The PDK used here is IHP SG13G2 with a modified .lib file: the timing, capacitance and power values were changed, while the .lef, .gds and wire RC files are unchanged. All results below are for the modified .lib, and differ from what the original PDK gives.

==> config.mk <==
export PLATFORM = ihp-sg13g2
export DESIGN_NAME = row_scan_ctrl
export DESIGN_NICKNAME = d
export VERILOG_FILES = /design/src/rtl/row_scan_pkg.sv /design/src/rtl/row_scan_ctrl_next_chan_find.sv /design/src/rtl/row_scan_ctrl.sv
export SDC_FILE = /design/constraint.sdc
export NUM_CORES = 1
export LEC_CHECK = 0
export BUFFER_PORTS_ARGS = -buffer_cell sg13g2_buf_2
export CELL_PAD_IN_SITES_DETAIL_PLACEMENT = 0
export CELL_PAD_IN_SITES_GLOBAL_PLACEMENT = 2
export CORE_MARGIN = 20
export CORE_UTILIZATION = 36
export DETAILED_ROUTE_END_ITERATION = 8
export GPL_ROUTABILITY_DRIVEN = 0
export LIB_FILES = /design/modified/sg13g2_stdcell_typ_1p20V_25C.lib
export PLACE_DENSITY_LB_ADDON = 0.1
export SETUP_SLACK_MARGIN = 0.1
export SLEW_MARGIN = 30
export SYNTH_ARGS = -nofsm -noshare
export SYNTH_HDL_FRONTEND = slang
export SYNTH_HIERARCHICAL = 1
export SYNTH_SLANG_ARGS = --single-unit
==> constraint.sdc <==
create_clock -name clk -period 1.4 [get_ports clk]
set_input_delay 0.07 -clock clk [delete_from_list [all_inputs] [get_ports clk]]
set_output_delay 0.07 -clock clk [all_outputs]
set_load 0.05 [all_outputs]
==> src/rtl/row_scan_pkg.sv <==
// Shared types and sizes for the row scan sequencer.
// Channel count and select width of the downstream 3-to-8 decoder.
package row_scan_pkg;

    localparam int NUM_CH = 8;
    localparam int CH_W   = 3;

    typedef enum logic [1:0] {
        IDLE  = 2'd0,
        BLANK = 2'd1,
        DWELL = 2'd2
    } state_t;

endpackage

==> src/rtl/row_scan_ctrl_next_chan_find.sv <==
// Priority search for the next enabled channel in a mask.
// Purely combinational, zero latency; no flow control.
// Returns the lowest set bit, or the lowest set bit strictly above cur.
module next_chan_find
    import row_scan_pkg::*;
(
    input  logic [NUM_CH-1:0] mask,
    input  logic [CH_W-1:0]   cur,
    input  logic              from_start,
    output logic [CH_W-1:0]   nxt,
    output logic              found
);

    // Walk downward so the lowest qualifying bit is the last one written.
    always_comb begin
        nxt   = '0;
        found = 1'b0;
        for (int i = NUM_CH - 1; i >= 0; i--) begin
            if (mask[i] && (from_start || (i > int'(cur)))) begin
                nxt   = CH_W'(i);
                found = 1'b1;
            end
        end
    end

endmodule

==> src/rtl/row_scan_ctrl.sv <==
// Steps the decoder select through enabled channels with blanking and dwell.
// All outputs registered: first channel appears one cycle after start.
// No backpressure; start is ignored while busy, en low aborts to IDLE.
module row_scan_ctrl
    import row_scan_pkg::*;
#(
    parameter int DWELL_W   = 16,
    parameter int BLANK_CYC = 2
) (
    input  logic               clk,
    input  logic               rst,
    input  logic               en,
    input  logic               start,
    input  logic               mode_cont,
    input  logic [7:0]         mask,
    input  logic [DWELL_W-1:0] dwell,
    output logic [2:0]         sel,
    output logic               sel_vld,
    output logic               blank,
    output logic               busy,
    output logic               frame_done,
    output logic               err_empty
);

    localparam logic [3:0] BLANK_LD = 4'(BLANK_CYC - 1);

    state_t               state;
    logic [CH_W-1:0]      cur;
    logic [NUM_CH-1:0]    mask_snap;
    logic [DWELL_W-1:0]   dwell_snap;
    logic                 mode_snap;
    logic [3:0]           bcnt;
    logic [DWELL_W-1:0]   dcnt;

    logic [CH_W-1:0]      hi_nxt;
    logic                 hi_found;
    logic [CH_W-1:0]      st_nxt;
    logic                 st_found;
    logic [DWELL_W-1:0]   dwell_ld;

    // Next channel within the current frame's snapshot.
    next_chan_find u_find_hi (
        .mask       (mask_snap),
        .cur        (cur),
        .from_start (1'b0),
        .nxt        (hi_nxt),
        .found      (hi_found)
    );

    // First channel of a new frame, taken from the live mask being snapshotted.
    next_chan_find u_find_start (
        .mask       (mask),
        .cur        (cur),
        .from_start (1'b1),
        .nxt        (st_nxt),
        .found      (st_found)
    );

    // A programmed dwell of zero still gets one live cycle.
    assign dwell_ld = (dwell_snap == '0) ? '0 : dwell_snap - DWELL_W'(1);

    always_ff @(posedge clk or posedge rst) begin
        if (rst) begin
            state      <= IDLE;
            cur        <= '0;
            mask_snap  <= '0;
            dwell_snap <= '0;
            mode_snap  <= 1'b0;
            bcnt       <= '0;
            dcnt       <= '0;
            sel        <= '0;
            sel_vld    <= 1'b0;
            blank      <= 1'b1;
            busy       <= 1'b0;
            frame_done <= 1'b0;
            err_empty  <= 1'b0;
        end else begin
            frame_done <= 1'b0;
            err_empty  <= 1'b0;
            if (!en) begin
                state   <= IDLE;
                sel_vld <= 1'b0;
                blank   <= 1'b1;
                busy    <= 1'b0;
            end else begin
                case (state)
                    IDLE: begin
                        if (start) begin
                            if (st_found) begin
                                mask_snap  <= mask;
                                dwell_snap <= dwell;
                                mode_snap  <= mode_cont;
                                cur        <= st_nxt;
                                sel        <= st_nxt;
                                bcnt       <= BLANK_LD;
                                state      <= BLANK;
                                busy       <= 1'b1;
                                blank      <= 1'b1;
                            end else begin
                                err_empty <= 1'b1;
                            end
                        end
                    end
                    BLANK: begin
                        if (bcnt == 4'd0) begin
                            dcnt       <= dwell_ld;
                            state      <= DWELL;
                            sel_vld    <= 1'b1;
                            blank      <= 1'b0;
                            frame_done <= (dwell_ld == '0) && !hi_found;
                        end else begin
                            bcnt <= bcnt - 4'd1;
                        end
                    end
                    DWELL: begin
                        if (dcnt == '0) begin
                            sel_vld <= 1'b0;
                            blank   <= 1'b1;
                            if (hi_found) begin
                                cur   <= hi_nxt;
                                sel   <= hi_nxt;
                                bcnt  <= BLANK_LD;
                                state <= BLANK;
                            end else if (mode_snap) begin
                                // Back-to-back frame: fresh snapshot, no idle gap.
                                mask_snap  <= mask;
                                dwell_snap <= dwell;
                                mode_snap  <= mode_cont;
                                if (st_found) begin
                                    cur   <= st_nxt;
                                    sel   <= st_nxt;
                                    bcnt  <= BLANK_LD;
                                    state <= BLANK;
                                end else begin
                                    state     <= IDLE;
                                    busy      <= 1'b0;
                                    err_empty <= 1'b1;
                                end
                            end else begin
                                state <= IDLE;
                                busy  <= 1'b0;
                            end
                        end else begin
                            dcnt       <= dcnt - DWELL_W'(1);
                            // Registered, so flag the cycle that is about to be the last.
                            frame_done <= (dcnt == DWELL_W'(1)) && !hi_found;
                        end
                    end
                    default: begin
                        state <= IDLE;
                        busy  <= 1'b0;
                    end
                endcase
            end
        end
    end

endmodule

==> ihp-sg13g2_excerpts/config.mk <==
# From ihp-sg13g2/config.mk (excerpt)
# A value set with ?= is a default, which the design's own settings replace.
export DONT_USE_CELLS += \
sg13g2_lgcp_1 \
sg13g2_sighold \
sg13g2_slgcp_1 \
sg13g2_dfrbp_2
export MIN_ROUTING_LAYER    ?= Metal2
export MAX_ROUTING_LAYER    ?= Metal5
==> ihp-sg13g2_excerpts/tech.lef <==
# From ihp-sg13g2/lef/sg13g2_tech.lef (excerpt)
LAYER Metal1
  TYPE ROUTING ;
  DIRECTION HORIZONTAL ;
  PITCH 0.42 ;
  WIDTH 0.16 ;
END Metal1
LAYER Metal2
  TYPE ROUTING ;
  DIRECTION VERTICAL ;
  PITCH 0.48 ;
  WIDTH 0.20 ;
END Metal2
LAYER Metal3
  TYPE ROUTING ;
  DIRECTION HORIZONTAL ;
  PITCH 0.42 ;
  WIDTH 0.20 ;
END Metal3
LAYER Metal4
  TYPE ROUTING ;
  DIRECTION VERTICAL ;
  PITCH 0.48 ;
  WIDTH 0.20 ;
END Metal4
LAYER Metal5
  TYPE ROUTING ;
  DIRECTION HORIZONTAL ;
  PITCH 0.42 ;
  WIDTH 0.20 ;
END Metal5
# From ihp-sg13g2/lef/sg13g2_stdcell.lef (excerpt)
SITE CoreSite
  CLASS CORE ;
  SIZE 0.48 BY 3.78 ;
END CoreSite
==> ihp-sg13g2_excerpts/setRC.tcl <==
# From ihp-sg13g2/setRC.tcl (excerpt)
# Resistance in kohm and capacitance in pF, per um of wire. Final timing uses extracted values instead.
set_layer_rc -layer Metal2 -resistance 2.53519E-03 -capacitance 1.69121E-04
set_layer_rc -layer Metal3 -resistance 1.54329E-03 -capacitance 1.82832E-04
set_layer_rc -layer Metal4 -resistance 6.31424E-04 -capacitance 1.66454E-04
set_layer_rc -layer Metal5 -resistance 6.84051E-04 -capacitance 8.57431E-05
set_wire_rc -signal -resistance 2.07259E-03 -capacitance 1.73072E-04
set_wire_rc -clock -resistance 2.48603E-03 -capacitance 1.44812E-04
==> ihp-sg13g2_excerpts/modified/cells.lib <==
/* modified .lib: these are not the original PDK's values */
/* Excerpt of the modified library that the flow read. It holds, for a selection of cell families,
   the type with the most instances after synthesis of run 1. It also covers part of the worst setup
   path after layout of run 1. Some of that path's arcs have their delay table, with only the index
   points near the path's slews and loads. Where several tables fit an arc's edges, the slowest sets
   its delay; tables that set no delay on this path are left out. Further tables are examples, with
   their first few index points only. Everything else is left out. */
/* /design/modified/sg13g2_stdcell_typ_1p20V_25C.lib (modified) */
library (sg13g2_stdcell_typ_1p20V_25C) {
  delay_model : table_lookup;
  capacitive_load_unit (1,pf);
  leakage_power_unit : "1pW";
  time_unit : "1ns";
  voltage_unit : "1V";
  input_threshold_pct_fall : 50;
  input_threshold_pct_rise : 50;
  nom_voltage : 1.2;
  output_threshold_pct_fall : 50;
  output_threshold_pct_rise : 50;
  slew_lower_threshold_pct_fall : 20;
  slew_lower_threshold_pct_rise : 20;
  slew_upper_threshold_pct_fall : 80;
  slew_upper_threshold_pct_rise : 80;
  power_lut_template (POWER_7x7ds1) {
    variable_1 : input_transition_time;
    variable_2 : total_output_net_capacitance;
  }
  lu_table_template (TIMING_DELAY_7x7ds1) {
    variable_1 : input_net_transition;
    variable_2 : total_output_net_capacitance;
  }
  power_lut_template (passive_POWER_7x1ds1) {
    variable_1 : input_transition_time;
  }
  cell (sg13g2_a21oi_1) {
    area : 9.072;
    cell_leakage_power : 222.085;
    pin (Y) {
      direction : "output";
      function : "!((A1*A2)+B1)";
    }
    pin (A1) {
      direction : "input";
      capacitance : 0.00235086;
    }
    pin (A2) {
      direction : "input";
      capacitance : 0.0023786;
    }
    pin (B1) {
      direction : "input";
      capacitance : 0.00224507;
    }
  }
  cell (sg13g2_a21oi_2) {
    area : 14.5152;
    pin (Y) {
      direction : "output";
      function : "!((A1*A2)+B1)";
      timing () {
        related_pin : "A1";
        timing_sense : negative_unate;
        timing_type : combinational;
        cell_rise (TIMING_DELAY_7x7ds1) {
          index_1 ("0.0186, 0.0966");
          index_2 ("0.001, 0.0468, 0.078");
          values ( \
            "0.0341514, 0.142816, 0.215202", \
            "0.0538383, 0.168714, 0.241468" \
          );
        }
      }
    }
    pin (A1) {
      direction : "input";
      capacitance : 0.00453417;
    }
    pin (A2) {
      direction : "input";
      capacitance : 0.00474262;
    }
    pin (B1) {
      direction : "input";
      capacitance : 0.00439929;
    }
  }
  cell (sg13g2_and2_1) {
    area : 9.072;
    cell_leakage_power : 136.234;
    pin (X) {
      direction : "output";
      function : "(A*B)";
    }
    pin (A) {
      direction : "input";
      capacitance : 0.00254256;
    }
    pin (B) {
      direction : "input";
      capacitance : 0.00253612;
    }
  }
  cell (sg13g2_and3_1) {
    area : 12.7008;
    pin (X) {
      direction : "output";
      function : "(A*B*C)";
      timing () {
        related_pin : "B";
        timing_sense : positive_unate;
        timing_type : combinational;
        cell_rise (TIMING_DELAY_7x7ds1) {
          index_1 ("0.0186, 0.0966, 0.174");
          index_2 ("0.001, 0.0234");
          values ( \
            "0.0792838, 0.139658", \
            "0.103825, 0.164775", \
            "0.122045, 0.184327" \
          );
        }
      }
    }
    pin (A) {
      direction : "input";
      capacitance : 0.00253572;
    }
    pin (B) {
      direction : "input";
      capacitance : 0.00251441;
    }
    pin (C) {
      direction : "input";
      capacitance : 0.00252248;
    }
  }
  cell (sg13g2_buf_1) {
    area : 7.2576;
    cell_leakage_power : 125.761;
    pin (X) {
      direction : "output";
      function : "A";
    }
    pin (A) {
      direction : "input";
      capacitance : 0.00183335;
    }
  }
  cell (sg13g2_buf_2) {
    area : 9.072;
    pin (X) {
      direction : "output";
      function : "A";
      timing () {
        related_pin : "A";
        timing_sense : positive_unate;
        timing_type : combinational;
        cell_fall (TIMING_DELAY_7x7ds1) {
          index_1 ("0.0186, 0.0966, 0.174");
          index_2 ("0.001, 0.0468");
          values ( \
            "0.0592163, 0.118891", \
            "0.0944088, 0.155345", \
            "0.117547, 0.18033" \
          );
        }
      }
    }
    pin (A) {
      direction : "input";
      capacitance : 0.0021216;
    }
  }
  cell (sg13g2_dfrbpq_1) {
    area : 48.9888;
    cell_leakage_power : 735.143;
    pin (Q) {
      direction : "output";
      function : "IQ";
    }
    pin (CLK) {
      direction : "input";
      capacitance : 0.00246502;
      internal_power () {
        rise_power (passive_POWER_7x1ds1) {
          index_1 ("0.0186, 0.0966, 0.174");
          values ( \
            "0.0152446, 0.0147115, 0.0147479" \
          );
        }
      }
    }
    pin (D) {
      direction : "input";
      capacitance : 0.00126346;
    }
    pin (RESET_B) {
      direction : "input";
      capacitance : 0.00452713;
    }
    ff (IQ,IQN) {
      clear : "RESET_B'";
      clocked_on : "CLK";
      next_state : "D";
    }
  }
  cell (sg13g2_dfrbpq_2) {
    area : 50.8032;
    pin (Q) {
      direction : "output";
      function : "IQ";
      timing () {
        related_pin : "CLK";
        timing_sense : non_unate;
        timing_type : rising_edge;
        cell_rise (TIMING_DELAY_7x7ds1) {
          index_1 ("0.0186, 0.0966");
          index_2 ("0.001, 0.0468, 0.078");
          values ( \
            "0.179203, 0.255992, 0.3026", \
            "0.21938, 0.29616, 0.342733" \
          );
        }
      }
    }
    pin (CLK) {
      direction : "input";
      capacitance : 0.00247336;
    }
    pin (D) {
      direction : "input";
      capacitance : 0.00126672;
    }
    pin (RESET_B) {
      direction : "input";
      capacitance : 0.00456634;
    }
    ff (IQ,IQN) {
      clear : "RESET_B'";
      clocked_on : "CLK";
      next_state : "D";
    }
  }
  cell (sg13g2_inv_1) {
    area : 5.4432;
    cell_leakage_power : 64.8933;
    pin (Y) {
      direction : "output";
      function : "!(A)";
      timing () {
        related_pin : "A";
        timing_sense : negative_unate;
        timing_type : combinational;
        cell_rise (TIMING_DELAY_7x7ds1) {
          index_1 ("0.0186, 0.0966");
          index_2 ("0.001, 0.0234");
          values ( \
            "0.0201534, 0.083199", \
            "0.0390367, 0.124831" \
          );
        }
      }
    }
    pin (A) {
      direction : "input";
      capacitance : 0.00278143;
    }
  }
  cell (sg13g2_mux2_1) {
    area : 18.144;
    cell_leakage_power : 512.385;
    pin (X) {
      direction : "output";
      function : "(!S*A0)+(S*A1)";
      timing () {
        related_pin : "S";
        timing_sense : negative_unate;
        timing_type : combinational;
        when : "(A0 * !A1)";
        cell_rise (TIMING_DELAY_7x7ds1) {
          index_1 ("0.0186, 0.0966");
          index_2 ("0.001, 0.0234, 0.039");
          values ( \
            "0.143297, 0.229157, 0.283324", \
            "0.18459, 0.270579, 0.324763" \
          );
        }
      }
      internal_power () {
        related_pin : "S";
        rise_power (POWER_7x7ds1) {
          index_1 ("0.0186, 0.0966");
          index_2 ("0.001, 0.0234");
          values ( \
            "0.00998445, 0.0104031", \
            "0.00988397, 0.0102814" \
          );
        }
      }
    }
    pin (A0) {
      direction : "input";
      capacitance : 0.00183516;
    }
    pin (A1) {
      direction : "input";
      capacitance : 0.00190384;
    }
    pin (S) {
      direction : "input";
      capacitance : 0.0033332;
    }
  }
  cell (sg13g2_nand2_1) {
    area : 7.2576;
    cell_leakage_power : 89.3702;
    pin (Y) {
      direction : "output";
      function : "!(A*B)";
    }
    pin (A) {
      direction : "input";
      capacitance : 0.00230874;
    }
    pin (B) {
      direction : "input";
      capacitance : 0.0023825;
    }
  }
  cell (sg13g2_nand2_2) {
    area : 10.8864;
    pin (Y) {
      direction : "output";
      function : "!(A*B)";
      timing () {
        related_pin : "A";
        timing_sense : negative_unate;
        timing_type : combinational;
        cell_fall (TIMING_DELAY_7x7ds1) {
          index_1 ("0.0186, 0.0966, 0.174");
          index_2 ("0.001, 0.0468");
          values ( \
            "0.0252607, 0.116923", \
            "0.0442844, 0.154595", \
            "0.0550181, 0.187317" \
          );
        }
      }
    }
    pin (A) {
      direction : "input";
      capacitance : 0.0044733;
    }
    pin (B) {
      direction : "input";
      capacitance : 0.0045705;
    }
  }
  cell (sg13g2_nor2_1) {
    area : 7.2576;
    cell_leakage_power : 124.385;
    pin (Y) {
      direction : "output";
      function : "!(A+B)";
      timing () {
        related_pin : "A";
        timing_sense : negative_unate;
        timing_type : combinational;
        cell_rise (TIMING_DELAY_7x7ds1) {
          index_1 ("0.0186, 0.0966");
          index_2 ("0.001, 0.0234, 0.039");
          values ( \
            "0.0536933, 0.221334, 0.336251", \
            "0.0839816, 0.261171, 0.376475" \
          );
        }
      }
    }
    pin (A) {
      direction : "input";
      capacitance : 0.00209807;
    }
    pin (B) {
      direction : "input";
      capacitance : 0.00201415;
    }
  }
  cell (sg13g2_o21ai_1) {
    area : 9.072;
    cell_leakage_power : 193.759;
    pin (Y) {
      direction : "output";
      function : "!((A1+A2)*B1)";
      timing () {
        related_pin : "A1";
        timing_sense : negative_unate;
        timing_type : combinational;
        cell_rise (TIMING_DELAY_7x7ds1) {
          index_1 ("0.0186, 0.0966, 0.174");
          index_2 ("0.001, 0.0234");
          values ( \
            "0.0534732, 0.178902", \
            "0.0762786, 0.204826", \
            "0.0911072, 0.227012" \
          );
        }
      }
      internal_power () {
        related_pin : "B1";
        rise_power (POWER_7x7ds1) {
          index_1 ("0.0186, 0.0966, 0.174");
          index_2 ("0.001, 0.0234");
          values ( \
            "0.00212315, 0.002767", \
            "0.00193088, 0.00247109", \
            "0.00211677, 0.00228974" \
          );
        }
      }
    }
    pin (A1) {
      direction : "input";
      capacitance : 0.00313554;
    }
    pin (A2) {
      direction : "input";
      capacitance : 0.00310676;
    }
    pin (B1) {
      direction : "input";
      capacitance : 0.00298496;
    }
  }
  cell (sg13g2_or2_1) {
    area : 9.072;
    cell_leakage_power : 112.597;
    pin (X) {
      direction : "output";
      function : "(A+B)";
      timing () {
        related_pin : "A";
        timing_sense : positive_unate;
        timing_type : combinational;
        cell_rise (TIMING_DELAY_7x7ds1) {
          index_1 ("0.0186, 0.0966, 0.174");
          index_2 ("0.001, 0.0234");
          values ( \
            "0.0721494, 0.156596", \
            "0.119719, 0.204836", \
            "0.150396, 0.236626" \
          );
        }
      }
    }
    pin (A) {
      direction : "input";
      capacitance : 0.00222187;
    }
    pin (B) {
      direction : "input";
      capacitance : 0.00206741;
    }
  }
  cell (sg13g2_tiehi) {
    area : 7.2576;
    cell_leakage_power : 86.5185;
    pin (L_HI) {
      direction : "output";
      function : "1";
    }
  }
  cell (sg13g2_xnor2_1) {
    area : 14.5152;
    cell_leakage_power : 319.418;
    pin (Y) {
      direction : "output";
      function : "!(A^B)";
      timing () {
        related_pin : "A";
        timing_sense : non_unate;
        timing_type : combinational;
        cell_rise (TIMING_DELAY_7x7ds1) {
          index_1 ("0.0186, 0.0966");
          index_2 ("0.001, 0.0234");
          values ( \
            "0.0766985, 0.262845", \
            "0.115532, 0.308202" \
          );
        }
      }
    }
    pin (A) {
      direction : "input";
      capacitance : 0.00427256;
    }
    pin (B) {
      direction : "input";
      capacitance : 0.00386712;
    }
  }
}
The following results are with the modified .lib, not the original.
Cells and area after synthesis of run 1, for the excerpt's cell types
{"lib_cell": "o21ai_1", "count": 60, "area_um2": 544.3}
{"lib_cell": "dfrbpq_1", "count": 55, "area_um2": 2694.4}
{"lib_cell": "mux2_1", "count": 30, "area_um2": 544.3}
{"lib_cell": "a21oi_1", "count": 30, "area_um2": 272.2}
{"lib_cell": "inv_1", "count": 30, "area_um2": 163.3}
{"lib_cell": "nor2_1", "count": 27, "area_um2": 196.0}
{"lib_cell": "nand2_1", "count": 21, "area_um2": 152.4}
{"lib_cell": "or2_1", "count": 12, "area_um2": 108.9}
{"lib_cell": "and2_1", "count": 8, "area_um2": 72.6}
{"lib_cell": "buf_1", "count": 7, "area_um2": 50.8}
{"lib_cell": "xnor2_1", "count": 6, "area_um2": 87.1}
{"lib_cell": "and3_1", "count": 4, "area_um2": 50.8}
{"lib_cell": "a21oi_2", "count": 1, "area_um2": 14.5}
{"lib_cell": "nand2_2", "count": 1, "area_um2": 10.9}
{"lib_cell": "tiehi", "count": 1, "area_um2": 7.3}
{"lib_cell": "types not in the excerpt (18)", "count": 130, "area_um2": 1514.2}
{"lib_cell": "total", "count": 423, "area_um2": 6483.9}

Worst setup path after layout of run 1, arc by arc
Loads are pin plus wire capacitance. Wire resistance can move a delay away from a plain table lookup.
{"block": "layout_path_start", "kind": "reg2reg", "launch_clock_arrival_ns": 0.2194}
{"lib_cell": "dfrbpq_2", "arc": "CLK -> Q", "edge_in_out": "rise -> rise", "input_wire_delay_ns": 0.0000, "input_transition_ns": 0.0512, "load_pF": 0.0197, "cell_delay_ns": 0.2272, "out_arrival_ns": 0.4466}
{"lib_cell": "nand3b_1", "arc": "C -> Y", "edge_in_out": "rise -> fall", "input_wire_delay_ns": 0.0002, "input_transition_ns": 0.0559, "load_pF": 0.0074, "cell_delay_ns": 0.1016, "out_arrival_ns": 0.5484}
{"lib_cell": "o21ai_1", "arc": "A1 -> Y", "edge_in_out": "fall -> rise", "input_wire_delay_ns": 0.0001, "input_transition_ns": 0.0786, "load_pF": 0.0075, "cell_delay_ns": 0.1082, "out_arrival_ns": 0.6567}
{"lib_cell": "and3_1", "arc": "B -> X", "edge_in_out": "rise -> rise", "input_wire_delay_ns": 0.0001, "input_transition_ns": 0.0875, "load_pF": 0.0041, "cell_delay_ns": 0.1093, "out_arrival_ns": 0.7660}
{"lib_cell": "nand4_1", "arc": "A -> Y", "edge_in_out": "rise -> fall", "input_wire_delay_ns": 0.0000, "input_transition_ns": 0.0289, "load_pF": 0.0035, "cell_delay_ns": 0.0734, "out_arrival_ns": 0.8394}
{"lib_cell": "buf_2", "arc": "A -> X", "edge_in_out": "fall -> fall", "input_wire_delay_ns": 0.0000, "input_transition_ns": 0.0726, "load_pF": 0.0164, "cell_delay_ns": 0.1038, "out_arrival_ns": 0.9432}
{"lib_cell": "nand2b_1", "arc": "A_N -> Y", "edge_in_out": "fall -> fall", "input_wire_delay_ns": 0.0002, "input_transition_ns": 0.0371, "load_pF": 0.0082, "cell_delay_ns": 0.0922, "out_arrival_ns": 1.0356}
{"lib_cell": "a21oi_2", "arc": "A1 -> Y", "edge_in_out": "fall -> rise", "input_wire_delay_ns": 0.0000, "input_transition_ns": 0.0582, "load_pF": 0.0085, "cell_delay_ns": 0.0624, "out_arrival_ns": 1.0981}
{"lib_cell": "nand2_2", "arc": "A -> Y", "edge_in_out": "rise -> fall", "input_wire_delay_ns": 0.0001, "input_transition_ns": 0.0615, "load_pF": 0.0428, "cell_delay_ns": 0.1278, "out_arrival_ns": 1.2259}
{"lib_cell": "buf_2", "arc": "A -> X", "edge_in_out": "fall -> fall", "input_wire_delay_ns": 0.0004, "input_transition_ns": 0.1285, "load_pF": 0.0197, "cell_delay_ns": 0.1289, "out_arrival_ns": 1.3553}
{"lib_cell": "mux2_1", "arc": "S -> X", "edge_in_out": "fall -> rise", "input_wire_delay_ns": 0.0004, "input_transition_ns": 0.0434, "load_pF": 0.0046, "cell_delay_ns": 0.1704, "out_arrival_ns": 1.5261}
{"block": "layout_path_end", "t_arrival_ns": 1.5261, "required_time_ns": 1.4946, "setup_slack_ns": -0.0315}

The following results are with the modified .lib, not the original.
==> results.ini, run 1 <==
[setup_path]
cp.arrival_ns=1.53
end_kind=flip-flop
critPathMaxFanout=5
cp-start-kind=flip-flop
r2r-end=mask_snap[2]
crit_type=flip-flop to flip-flop
rrSetupSlack_ns=-0.03
r2r-start=cur[1]
rr_worst_depth=10
required_ns=1.49

[clocking]
cts.sinks=55
cts_max_level=3
cts_made_buffers=9
holdBufCountCts=0
clock_path_buffers=2
clockRootBuffer=buf_4
path_clk_slew_ns=0.05
clk_latency_ns=0.23
cts_tree=built

[worst_hold_path]
hp-class=input pin to flip-flop
worstHoldStart=mode_cont
whs_endpoint=mode_snap
hold_path_depth=3

[outcome]
status=finished with violations
violations=setup timing

[flow_run]
maxCapViolCount=0

[drt]
drc=0
wirelength_mm=15.28
route.metal4.wl_um=283
drt_pass1_iterations=4
metal2_length_mm=7.407
postRouteAntennaNets=0
wl_per_cell_um=24.92
via_per_inst=5.989
route.metal3.wl_mm=7.586
drtIter0Drc=130
via_count=3671

[sta]
setup-violations-final=25
fin_setup_tns_ns=-0.4504
drv_fanout=0
relSlewSlack_pct=88.26
maxClockFrequency_ghz=0.6986
hold_viol_final=0
fin_crit_sh_pct=102.2
skew_ns=0.01234
rsz0062_at_grt=true
layout_setup_ws_ns=-0.03149
worst_slew_pin_slew_ns=0.2943
maxSlewViolCount=0
min_period_ns=1.431

[grt]
gr-usage-all-layers_pct=6.692
grt_use_metal3_pct=12.24
busiest_layer=Metal2
grt_max_degree=9
globalRoutemetal4Util_pct=0
antenna_found_initial=0
grt_pass1_wl_mm=23.80
grt_pass1_vias=3806
metal2_usage_pct=14.77
overflow=0

[yosys]
ys_warn_count=5
ys_seq_area_share_pct=41.56
synth_seq_cells=55
synthMuxAreaShare_pct=8.395
yosysUniqueCellTypes=33
syn_area_um2=6485
synthCells=423
ys.flop_type=dfrbpq_1
synth.avg_cell_area_um2=15.33
synth_xor_area_share_pct=1.567
synth.most_common_cell=o21ai_1
synth-compound-area-share_pct=18.76
yosys.area_share.simple_pct=24.68
synth_top_area_share_pct=41.56
synth_top_cell_by_area=dfrbpq_1
synth_comb_area_leader=simple AND/OR/NAND/NOR gates
synth_common_cells=o21ai_1 (60), dfrbpq_1 (55), a21oi_1 (30), inv_1 (30), mux2_1 (30)
synth_area_leaders=dfrbpq_1 (42%), mux2_1 (8.4%), o21ai_1 (8.4%)

[floorplan]
nWellTaps=0
core_area_um2=17210
fp.dieH_um=174.2
start_util_pct=37.68
dieWidth_um=174.2
io_pins=37
rows=34
die_area_um2=30350

[pwr]
powerDensity_nw_per_um2=870.6
irDropWorstVdd_v=0.01768
cellLeakagePower_nw=863.5

[final_layout]
post-route-util_pct=48.41
final_cell_count_no_fill=613
final_nets=637
synthToLayoutAreaGrowth_pct=28.48
fillers=1096
drive_above_1_share_pct=18.76
antennaDiodeCount=0

[place]
port_buffers=36
dp.cells=564
post-dp-hpwl_mm=11.72
dpl_worst_slack_ns=-0.1197

cell families (layout without fill, tap and decap cells):
| group | count (synthesis) | in the layout |
|---|---|---|
| compound gates | 124 | 124 |
| xor+xnor | 7 | 7 |
| buf+inv | 43 | 219 |
| flops | 55 | 55 |
| mux | 30 | 30 |
| other cells | 2 | 16 |
| simple gates | 162 | 162 |
registers in the layout, summed over array words and instances (netlist names):
register / flops
dcnt: 16
busy: 1
frame_done: 1
mask_snap: 8
state: 2
mode_snap: 1
sel_vld: 1
cur: 3
blank: 1
dwell_snap: 16
err_empty: 1
bcnt: 4
cell type report:
type | count | area, µm² | area share (%)
clock buffer | 15 | 174.2 | 2.091
multi-input combinational | 323 | 3544 | 42.53
tie | 16 | 116.1 | 1.394
clock inverter | 1 | 5.443 | 0.06533
timing repair buffer | 172 | 1608 | 19.29
inverter | 31 | 176.0 | 2.112
sequential | 55 | 2709 | 32.51
worst max-delay path, cell delays in order (launching register included):
cell and delay [ns]:
dfrbpq_2 0.23, nand3b_1 0.10, o21ai_1 0.11, and3_1 0.11
nand4_1 0.07, buf_2 0.10, nand2b_1 0.09, a21oi_2 0.06
nand2_2 0.13, buf_2 0.13, mux2_1 0.17
where the power goes:
part | switching, W | internal (W)
logic | 0.00112 | 0.00124
clock network | 0.000354 | 0.000305
registers | 0.000269 | 0.00397
total | 0.00174 | 0.00551
metrics by stage:
stage | total power [W] | instance area, µm² | hold WS [ns]
6_report | 0.007254 | 8332 | 0.02864
3_3_place_gp | 0.006316 | 7546 | 0.2574
5_1_grt | 0.007632 | 8332 | 0.01073
3_5_place_dp | 0.006318 | 7546 | 0.2559
2_1_floorplan | 0.005528 | 6594 | 0.1681
4_1_cts | 0.007040 | 7951 | 0.01913
layer usage:
metal,vias to the layer above,share of wire [%]
Metal4,0,1.9
Metal5,-,0
Metal2,1688,48
Metal1,1931,-
Metal3,52,50
worst max path at each step:
stage,startpoint,to,slack (ns),cells past startpoint
after floorplan,cur[2],dwell_snap[10],-0.04,10
after global placement,cur[1],cur[1],-0.09,10
after detailed placement,cur[1],cur[1],-0.12,10
after CTS,cur[1],bcnt[0],-0.005,11
after global routing,cur[1],dwell_snap[10],-0.15,10
final,cur[1],mask_snap[2],-0.03,10
cells in the final DEF (no fill, tap or decap), types with 9 or more instances in the layout:
cell / netlist / routed
a21oi_1: 30 / 24
a22oi_1: 21 / 21
buf_1: 7 / 108
buf_2: 0 / 54
buf_4: 3 / 9
buf_8: 2 / 16
dfrbpq_1: 55 / 47
inv_1: 30 / 30
mux2_1: 30 / 30
nand2_1: 21 / 19
nand2b_1: 14 / 14
nand3_1: 11 / 11
nand4_1: 14 / 14
nor2_1: 27 / 23
nor2b_1: 13 / 13
o21ai_1: 60 / 60
or2_1: 12 / 12
repair_timing:
action | CTS | global route
endpoints found under the setup margin | 45 | 53
gates resized for setup | 16 | 45
pin swaps | 11 | 28
setup buffers | 17 | 16
hold endpoints to repair | 0 | 0
Note: power is estimated with default switching activity, not from simulation.
==> run 2, diff against run 1 <==
- PLACE_DENSITY: not set -> 0.89
- PLACE_DENSITY_LB_ADDON: 0.1 -> not set
The following results are with the modified .lib, not the original.
==> run 2 against run 1 <==
Effect of this change:
- the run still ends with setup timing unresolved
- clock skew down 0.00094 ns
- final area down 1.8%
- first-iteration DRC count up 39%
- die area unchanged
==> results.ini, run 2 (synthesis gave the netlist of run 1 again) <==
[floorplan]
die_area_um2=30350  ; unchanged
io_pins=37  ; unchanged
core_area_um2=17210  ; unchanged
dieWidth_um=174.2  ; unchanged
start_util_pct=37.68  ; unchanged
rows=34  ; unchanged
nWellTaps=0  ; unchanged
fp.dieH_um=174.2  ; unchanged

[sta]
skew_ns=0.01141  ; was 0.01234 ns
relSlewSlack_pct=86.17  ; was 88.26%
setup-violations-final=33  ; was 25
layout_setup_ws_ns=-0.05281  ; was -0.03149 ns
drv_fanout=0  ; unchanged
worst_slew_pin_slew_ns=0.3469  ; was 0.2943 ns
fin_setup_tns_ns=-0.8341  ; was -0.4504 ns
hold_viol_final=0  ; unchanged
maxClockFrequency_ghz=0.6883  ; was 0.6986 GHz
fin_crit_sh_pct=103.8  ; was 102.2%
rsz0062_at_grt=true  ; unchanged
maxSlewViolCount=0  ; unchanged
min_period_ns=1.453  ; was 1.431 ns

[clocking]
cts_tree=built  ; unchanged
cts_max_level=3  ; unchanged
cts_made_buffers=9  ; unchanged
clock_path_buffers=2  ; unchanged
clk_latency_ns=0.22  ; was 0.23 ns
cts.sinks=55  ; unchanged
holdBufCountCts=0  ; unchanged
clockRootBuffer=buf_4  ; unchanged
path_clk_slew_ns=0.05  ; about the same

[setup_path]
crit_type=flip-flop to flip-flop  ; unchanged
path_buf_inv=6  ; was 2
rr_worst_depth=14  ; was 10
critPathMaxFanout=6  ; was 5
cp.arrival_ns=1.54  ; was 1.53 ns
critPathLaunch=cur[1]  ; unchanged
slowest_stage=dfrbpq_2  ; unchanged
r2r-end=bcnt[1]  ; was mask_snap[2]
crit_path_end=bcnt[1]  ; was mask_snap[2]
crit_chain=buf_8, buf_8, nand2b_1, or2_1, and3_1, nand4_1, buf_2, buf_2, a21oi_2, o21ai_1, buf_1, o21ai_1, inv_1, a21oi_2  ; was nand3b_1, o21ai_1, and3_1, nand4_1, buf_2, nand2b_1, a21oi_2, nand2_2, buf_2, mux2_1
required_ns=1.49  ; about the same
cp-start-kind=flip-flop  ; unchanged
critical_path_depth=14  ; was 10
rrSetupSlack_ns=-0.05  ; was -0.03 ns
max_stage_delay_ns=0.21  ; was 0.23 ns
r2r-start=cur[1]  ; unchanged
crit_family=buffers and inverters  ; was simple AND/OR/NAND/NOR gates
end_kind=flip-flop  ; unchanged

[pwr]
power.total_w=0.007106  ; was 0.007254 W
powerDensity_nw_per_um2=868.4  ; was 870.6 nW/µm²
cellLeakagePower_nw=885.5  ; was 863.5 nW
p_switching_w=0.001679  ; was 0.001738 W
p_comb_share_pct=30.6  ; was 32.4%
clockPowerShare_pct=9.1  ; about the same
p_int_w=0.005426  ; was 0.005515 W
power.share.sequential_pct=60.3  ; was 58.5%
netSwitchingFraction_pct=23.63  ; was 23.96%
irDropWorstVdd_v=0.009476  ; was 0.01768 V

[flow_run]
maxCapViolCount=0  ; unchanged

[final_layout]
drive_above_1_share_pct=18.30  ; was 18.76%
final_common_cell=buf_1  ; unchanged
largestRegisters=dcnt: 16 flops, dwell_snap: 16 flops, mask_snap: 8 flops  ; unchanged
antennaDiodeCount=0  ; unchanged
final_cell_mix=buf_1 (98), o21ai_1 (60), buf_2 (55)  ; was buf_1 (108), o21ai_1 (60), buf_2 (54)
final_nets=625  ; was 637
synthToLayoutAreaGrowth_pct=26.19  ; was 28.48%

[place]
post-dp-hpwl_mm=11.03  ; was 11.72 mm
dpl_worst_slack_ns=-0.09540  ; was -0.1197 ns
port_buffers=36  ; unchanged

[drt]
via_per_inst=6.120  ; was 5.989
drtIter0Drc=181  ; was 130
drt_pass1_iterations=4  ; unchanged
drc=0  ; unchanged
topRoutingLayerUsed=Metal5  ; was Metal4
postRouteAntennaNets=0  ; unchanged
wirelength_mm=14.38  ; was 15.28 mm
route.metal4.wl_um=498  ; was 283 µm
via_count=3678  ; was 3671
route.metal3.wl_mm=6.508  ; was 7.586 mm
wl_per_cell_um=23.93  ; was 24.92 µm
metal2_length_mm=7.332  ; was 7.407 mm

[grt]
overflow=0  ; unchanged
grt_max_degree=9  ; unchanged
antenna_found_initial=0  ; unchanged
grt_pass1_wl_mm=22.80  ; was 23.80 mm
grt_pass1_vias=3708  ; was 3806
gr-usage-all-layers_pct=6.354  ; was 6.692%

[outcome]
violations=setup timing  ; unchanged
status=finished with violations  ; unchanged

[worst_hold_path]
hp-class=input pin to flip-flop  ; unchanged

run 2: cell types whose count changed in the layout (fill, tap and decap cells not counted), moves of 2 or more:
cell / change
a21oi_2: +2
nor2_2: -3
a21oi_1: -2
nor2_1: +3
buf_8: -4
buf_1: -10
run 2: how the worst min path moves through the flow:
| stage | startpoint | to | slack [ns] | cells past startpoint |
|---|---|---|---|---|
| after CTS | mode_cont | mode_snap | 0.02 | 3 |
| after detailed placement | mode_cont | mode_snap | 0.26 | 3 |
| after floorplan | en | frame_done | 0.17 | 2 |
| after global placement | mode_cont | mode_snap | 0.25 | 3 |
| after global routing | mode_cont | mode_snap | 0.006 | 3 |
| final | mode_cont | mode_snap | 0.03 | 3 |
run 2: repair_timing:
item	in CTS	in global routing
pin swaps	10	27
resized for setup	21	36
setup buffers	18	17
setup endpoints to repair	47	52
gates cloned	0	0
run 2: tightest hold or removal path, delay by kind of cell:
kind	cells	cell delay, ns
buffers and inverters	1	0.06
AOI/OAI and AO/OA	1	0.05
and+or+nand+nor	1	0.04
run 2: final cells by class:
type                            count  area, µm²
Clock buffer                       15      174.2
Fill cell                        1059       9028
Multi-Input combinational cell    323       3536
Sequential cell                    55       2711
Timing Repair Buffer              160       1464
Tie cell                           16      116.1
Inverter                           31      176.0
Clock inverter                      1      5.443
run 2: power groups by stage:
stage,clock network (W),logic (W),registers [W]
3_5_place_dp,0,0.00190,0.00432
4_1_cts,0.000659,0.00202,0.00428
2_1_floorplan,0,0.00118,0.00435
3_3_place_gp,0,0.00187,0.00431
6_report,0.000646,0.00217,0.00429
5_1_grt,0.000715,0.00240,0.00435
run 2: per-stage QoR:
step | util (%) | area (µm²) | instances | hold slack, ns
2_1_floorplan | - | 6594 | 437 | 0.1681
3_3_place_gp | 43.22 | 7439 | 550 | 0.2531
3_5_place_dp | 43.22 | 7439 | 550 | 0.2578
4_1_cts | 45.75 | 7875 | 584 | 0.01693
5_1_grt | 47.54 | 8183 | 601 | 0.005941
6_report | 47.54 | 8183 | 601 | 0.02667
run 2: layer usage:
layer	track usage (%)	up-vias
Metal1	-	1907
Metal2	15.70	1662
Metal4	0.01480	2
Metal5	0.06880	-
Metal3	10.26	107
==> run 3, diff against run 2 <==
- CELL_PAD_IN_SITES_DETAIL_PLACEMENT: 0 -> 1
The following results are with the modified .lib, not the original.
==> run 3 against run 2 <==
Effect of this change:
- the run still ends with setup timing unresolved
- flip-flop and latch count did not move
- die area did not move
- non-clock buffer count is 2 lower
- core utilization shrank 0.54 points
==> results.ini, run 3 (synthesis gave the netlist of run 1 again) <==
[outcome]
status=finished with violations  ; unchanged
violations=setup timing  ; unchanged

[setup_path]
critPathMaxFanout=8  ; was 6
crit_type=flip-flop to flip-flop  ; unchanged
cp-start-kind=flip-flop  ; unchanged
slowest_stage=dfrbpq_2  ; unchanged
max_stage_delay_ns=0.22  ; was 0.21 ns
end_kind=flip-flop  ; unchanged
cp.arrival_ns=1.61  ; was 1.54 ns
required_ns=1.49  ; about the same
crit_chain=buf_8, buf_2, nand2b_1, or2_1, and3_1, nand4_1, buf_1, nand2_2, a21oi_2, nand2_2, buf_8, mux2_1  ; was buf_8, buf_8, nand2b_1, or2_1, and3_1, nand4_1, buf_2, buf_2, a21oi_2, o21ai_1, buf_1, o21ai_1, inv_1, a21oi_2

[sta]
hold_viol_final=0  ; unchanged
maxClockFrequency_ghz=0.6578  ; was 0.6883 GHz
drv_fanout=0  ; unchanged
skew_ns=0.01022  ; was 0.01141 ns
fin_crit_sh_pct=108.6  ; was 103.8%
layout_setup_ws_ns=-0.1201  ; was -0.05281 ns
min_period_ns=1.520  ; was 1.453 ns
setup-violations-final=33  ; unchanged
relSlewSlack_pct=85.77  ; was 86.17%
rsz0062_at_grt=true  ; unchanged
worst_slew_pin_slew_ns=0.3567  ; was 0.3469 ns
maxSlewViolCount=0  ; unchanged

[pwr]
p_switching_w=0.001765  ; was 0.001679 W
netSwitchingFraction_pct=24.57  ; was 23.63%
power.total_w=0.007182  ; was 0.007106 W
power.share.sequential_pct=59.8  ; was 60.3%
p_comb_share_pct=31.2  ; was 30.6%
clockPowerShare_pct=9.0  ; was 9.1%
cellLeakagePower_nw=796.0  ; was 885.5 nW
powerDensity_nw_per_um2=887.7  ; was 868.4 nW/µm²
p_int_w=0.005416  ; was 0.005426 W
irDropWorstVdd_v=0.005593  ; was 0.009476 V

[drt]
postRouteAntennaNets=0  ; unchanged
wl_per_cell_um=26.56  ; was 23.93 µm
drc=0  ; unchanged
drt_pass1_iterations=4  ; unchanged
drtIter0Drc=146  ; was 181
wirelength_mm=15.91  ; was 14.38 mm
via_per_inst=6.255  ; was 6.120
via_count=3747  ; was 3678

[final_layout]
drive_above_1_share_pct=17.86  ; was 18.30%
antennaDiodeCount=0  ; unchanged
largestRegisters=dcnt: 16 flops, dwell_snap: 16 flops, mask_snap: 8 flops  ; unchanged
post-route-util_pct=47.01  ; was 47.54%
synthToLayoutAreaGrowth_pct=24.76  ; was 26.19%
final_common_cell=buf_1  ; unchanged
seq_area_um2=2703  ; was 2711 µm²
multiInputGateArea_um2=3562  ; was 3536 µm²
fillers=1271  ; was 1059
final_nets=623  ; was 625
final_cell_mix=buf_1 (103), o21ai_1 (60), buf_2 (53)  ; was buf_1 (98), o21ai_1 (60), buf_2 (55)

[grt]
overflow=0  ; unchanged
grt_max_degree=9  ; unchanged
antenna_found_initial=0  ; unchanged
grt_pass1_vias=3847  ; was 3708
grt_pass1_wl_mm=24.88  ; was 22.80 mm
gr-usage-all-layers_pct=6.914  ; was 6.354%

[clocking]
cts_made_buffers=9  ; unchanged
clk_latency_ns=0.22  ; about the same
holdBufCountCts=0  ; unchanged
cts_max_level=3  ; unchanged
clockRootBuffer=buf_4  ; unchanged
path_clk_slew_ns=0.05  ; about the same
cts.sinks=55  ; unchanged
clock_path_buffers=2  ; unchanged
cts_tree=built  ; unchanged

[floorplan]
die_area_um2=30350  ; unchanged
io_pins=37  ; unchanged
nWellTaps=0  ; unchanged
dieWidth_um=174.2  ; unchanged
start_util_pct=37.68  ; unchanged
rows=34  ; unchanged
core_area_um2=17210  ; unchanged
fp.dieH_um=174.2  ; unchanged

[place]
port_buffers=36  ; unchanged
post-dp-hpwl_mm=12.11  ; was 11.03 mm

[flow_run]
maxCapViolCount=0  ; unchanged

[worst_hold_path]
hp-class=input pin to flip-flop  ; unchanged

==> run 3: changes by cell type in the layout (fill, tap and decap cells not counted), sizes merged <==
cell  previous run  this run
buf            175       173
==> run 3: worst max-delay path: cells and delay by family (launching register included) <==
family	cells	cell delay [ns]
buffers and inverters	4	0.38
AOI/OAI and AO/OA	1	0.05
muxes	1	0.19
DFF	1	0.22
and+or+nand+nor	6	0.57
==> run 3: layer usage <==
layer / routed length (µm) / GRT usage, % / vias to the layer above
Metal1: - / - / 1905
Metal2: 8463 / 17.56 / 1755
Metal3: 6979 / 10.88 / 87
Metal4: 464 / 0 / 0
Metal5: 0 / 0 / -
==> run 3: cell type report <==
class | count | share of cell area, %
flip-flops and latches | 55 | 33.42
inverters | 31 | 2.153
clock inverters | 1 | 0.06728
tie cells | 16 | 1.435
multi-input cells | 323 | 44.02
repair buffers | 158 | 16.75
clock buffers | 15 | 2.153
==> run 3: per-stage QoR <==
| stage | setup slack, ns | TNS [ns] | hold slack, ns | area (µm²) | cells |
|---|---|---|---|---|---|
| floorplan | -0.03529 | -0.7176 | 0.1681 | 6594 | 437 |
| global placement | -0.02879 | -0.2860 | 0.2531 | 7439 | 550 |
| detailed placement | -0.1057 | -2.400 | 0.2575 | 7439 | 550 |
| CTS | -0.02815 | -0.3678 | 0.01845 | 7860 | 586 |
| global route | -0.2038 | -6.783 | 0.01149 | 8090 | 599 |
| finish | -0.1201 | -3.386 | 0.02923 | 8090 | 599 |
==> run 3: power by group through the flow <==
stage	registers [W]	clock network [W]	logic (W)
global placement	0.00431	0	0.00187
global route	0.00436	0.000708	0.00248
floorplan	0.00435	0	0.00118
finish	0.00430	0.000645	0.00224
detailed placement	0.00433	0	0.00194
CTS	0.00429	0.000657	0.00207
==> run 3: path summary, 6_finish.rpt <==
path,startpoint,end,slack (ns),cells past startpoint
worst min-delay path,mode_cont,mode_snap,0.03,3
worst max register to register,cur[1],dwell_snap[5],-0.12,12
worst min register to register,bcnt[3],bcnt[3],0.29,2
min in group asynchronous,rst,dwell_snap[7],0.19,2
max in group asynchronous,rst,mask_snap[5],0.78,4
worst max-delay path,cur[1],dwell_snap[5],-0.12,12
==> run 3: what timing repair did <==
| action | in CTS | in global routing |
|---|---|---|
| resized for setup | 18 | 31 |
| setup buffers | 20 | 13 |
| pin swaps | 11 | 18 |
| endpoints found under the setup margin | 49 | 54 |
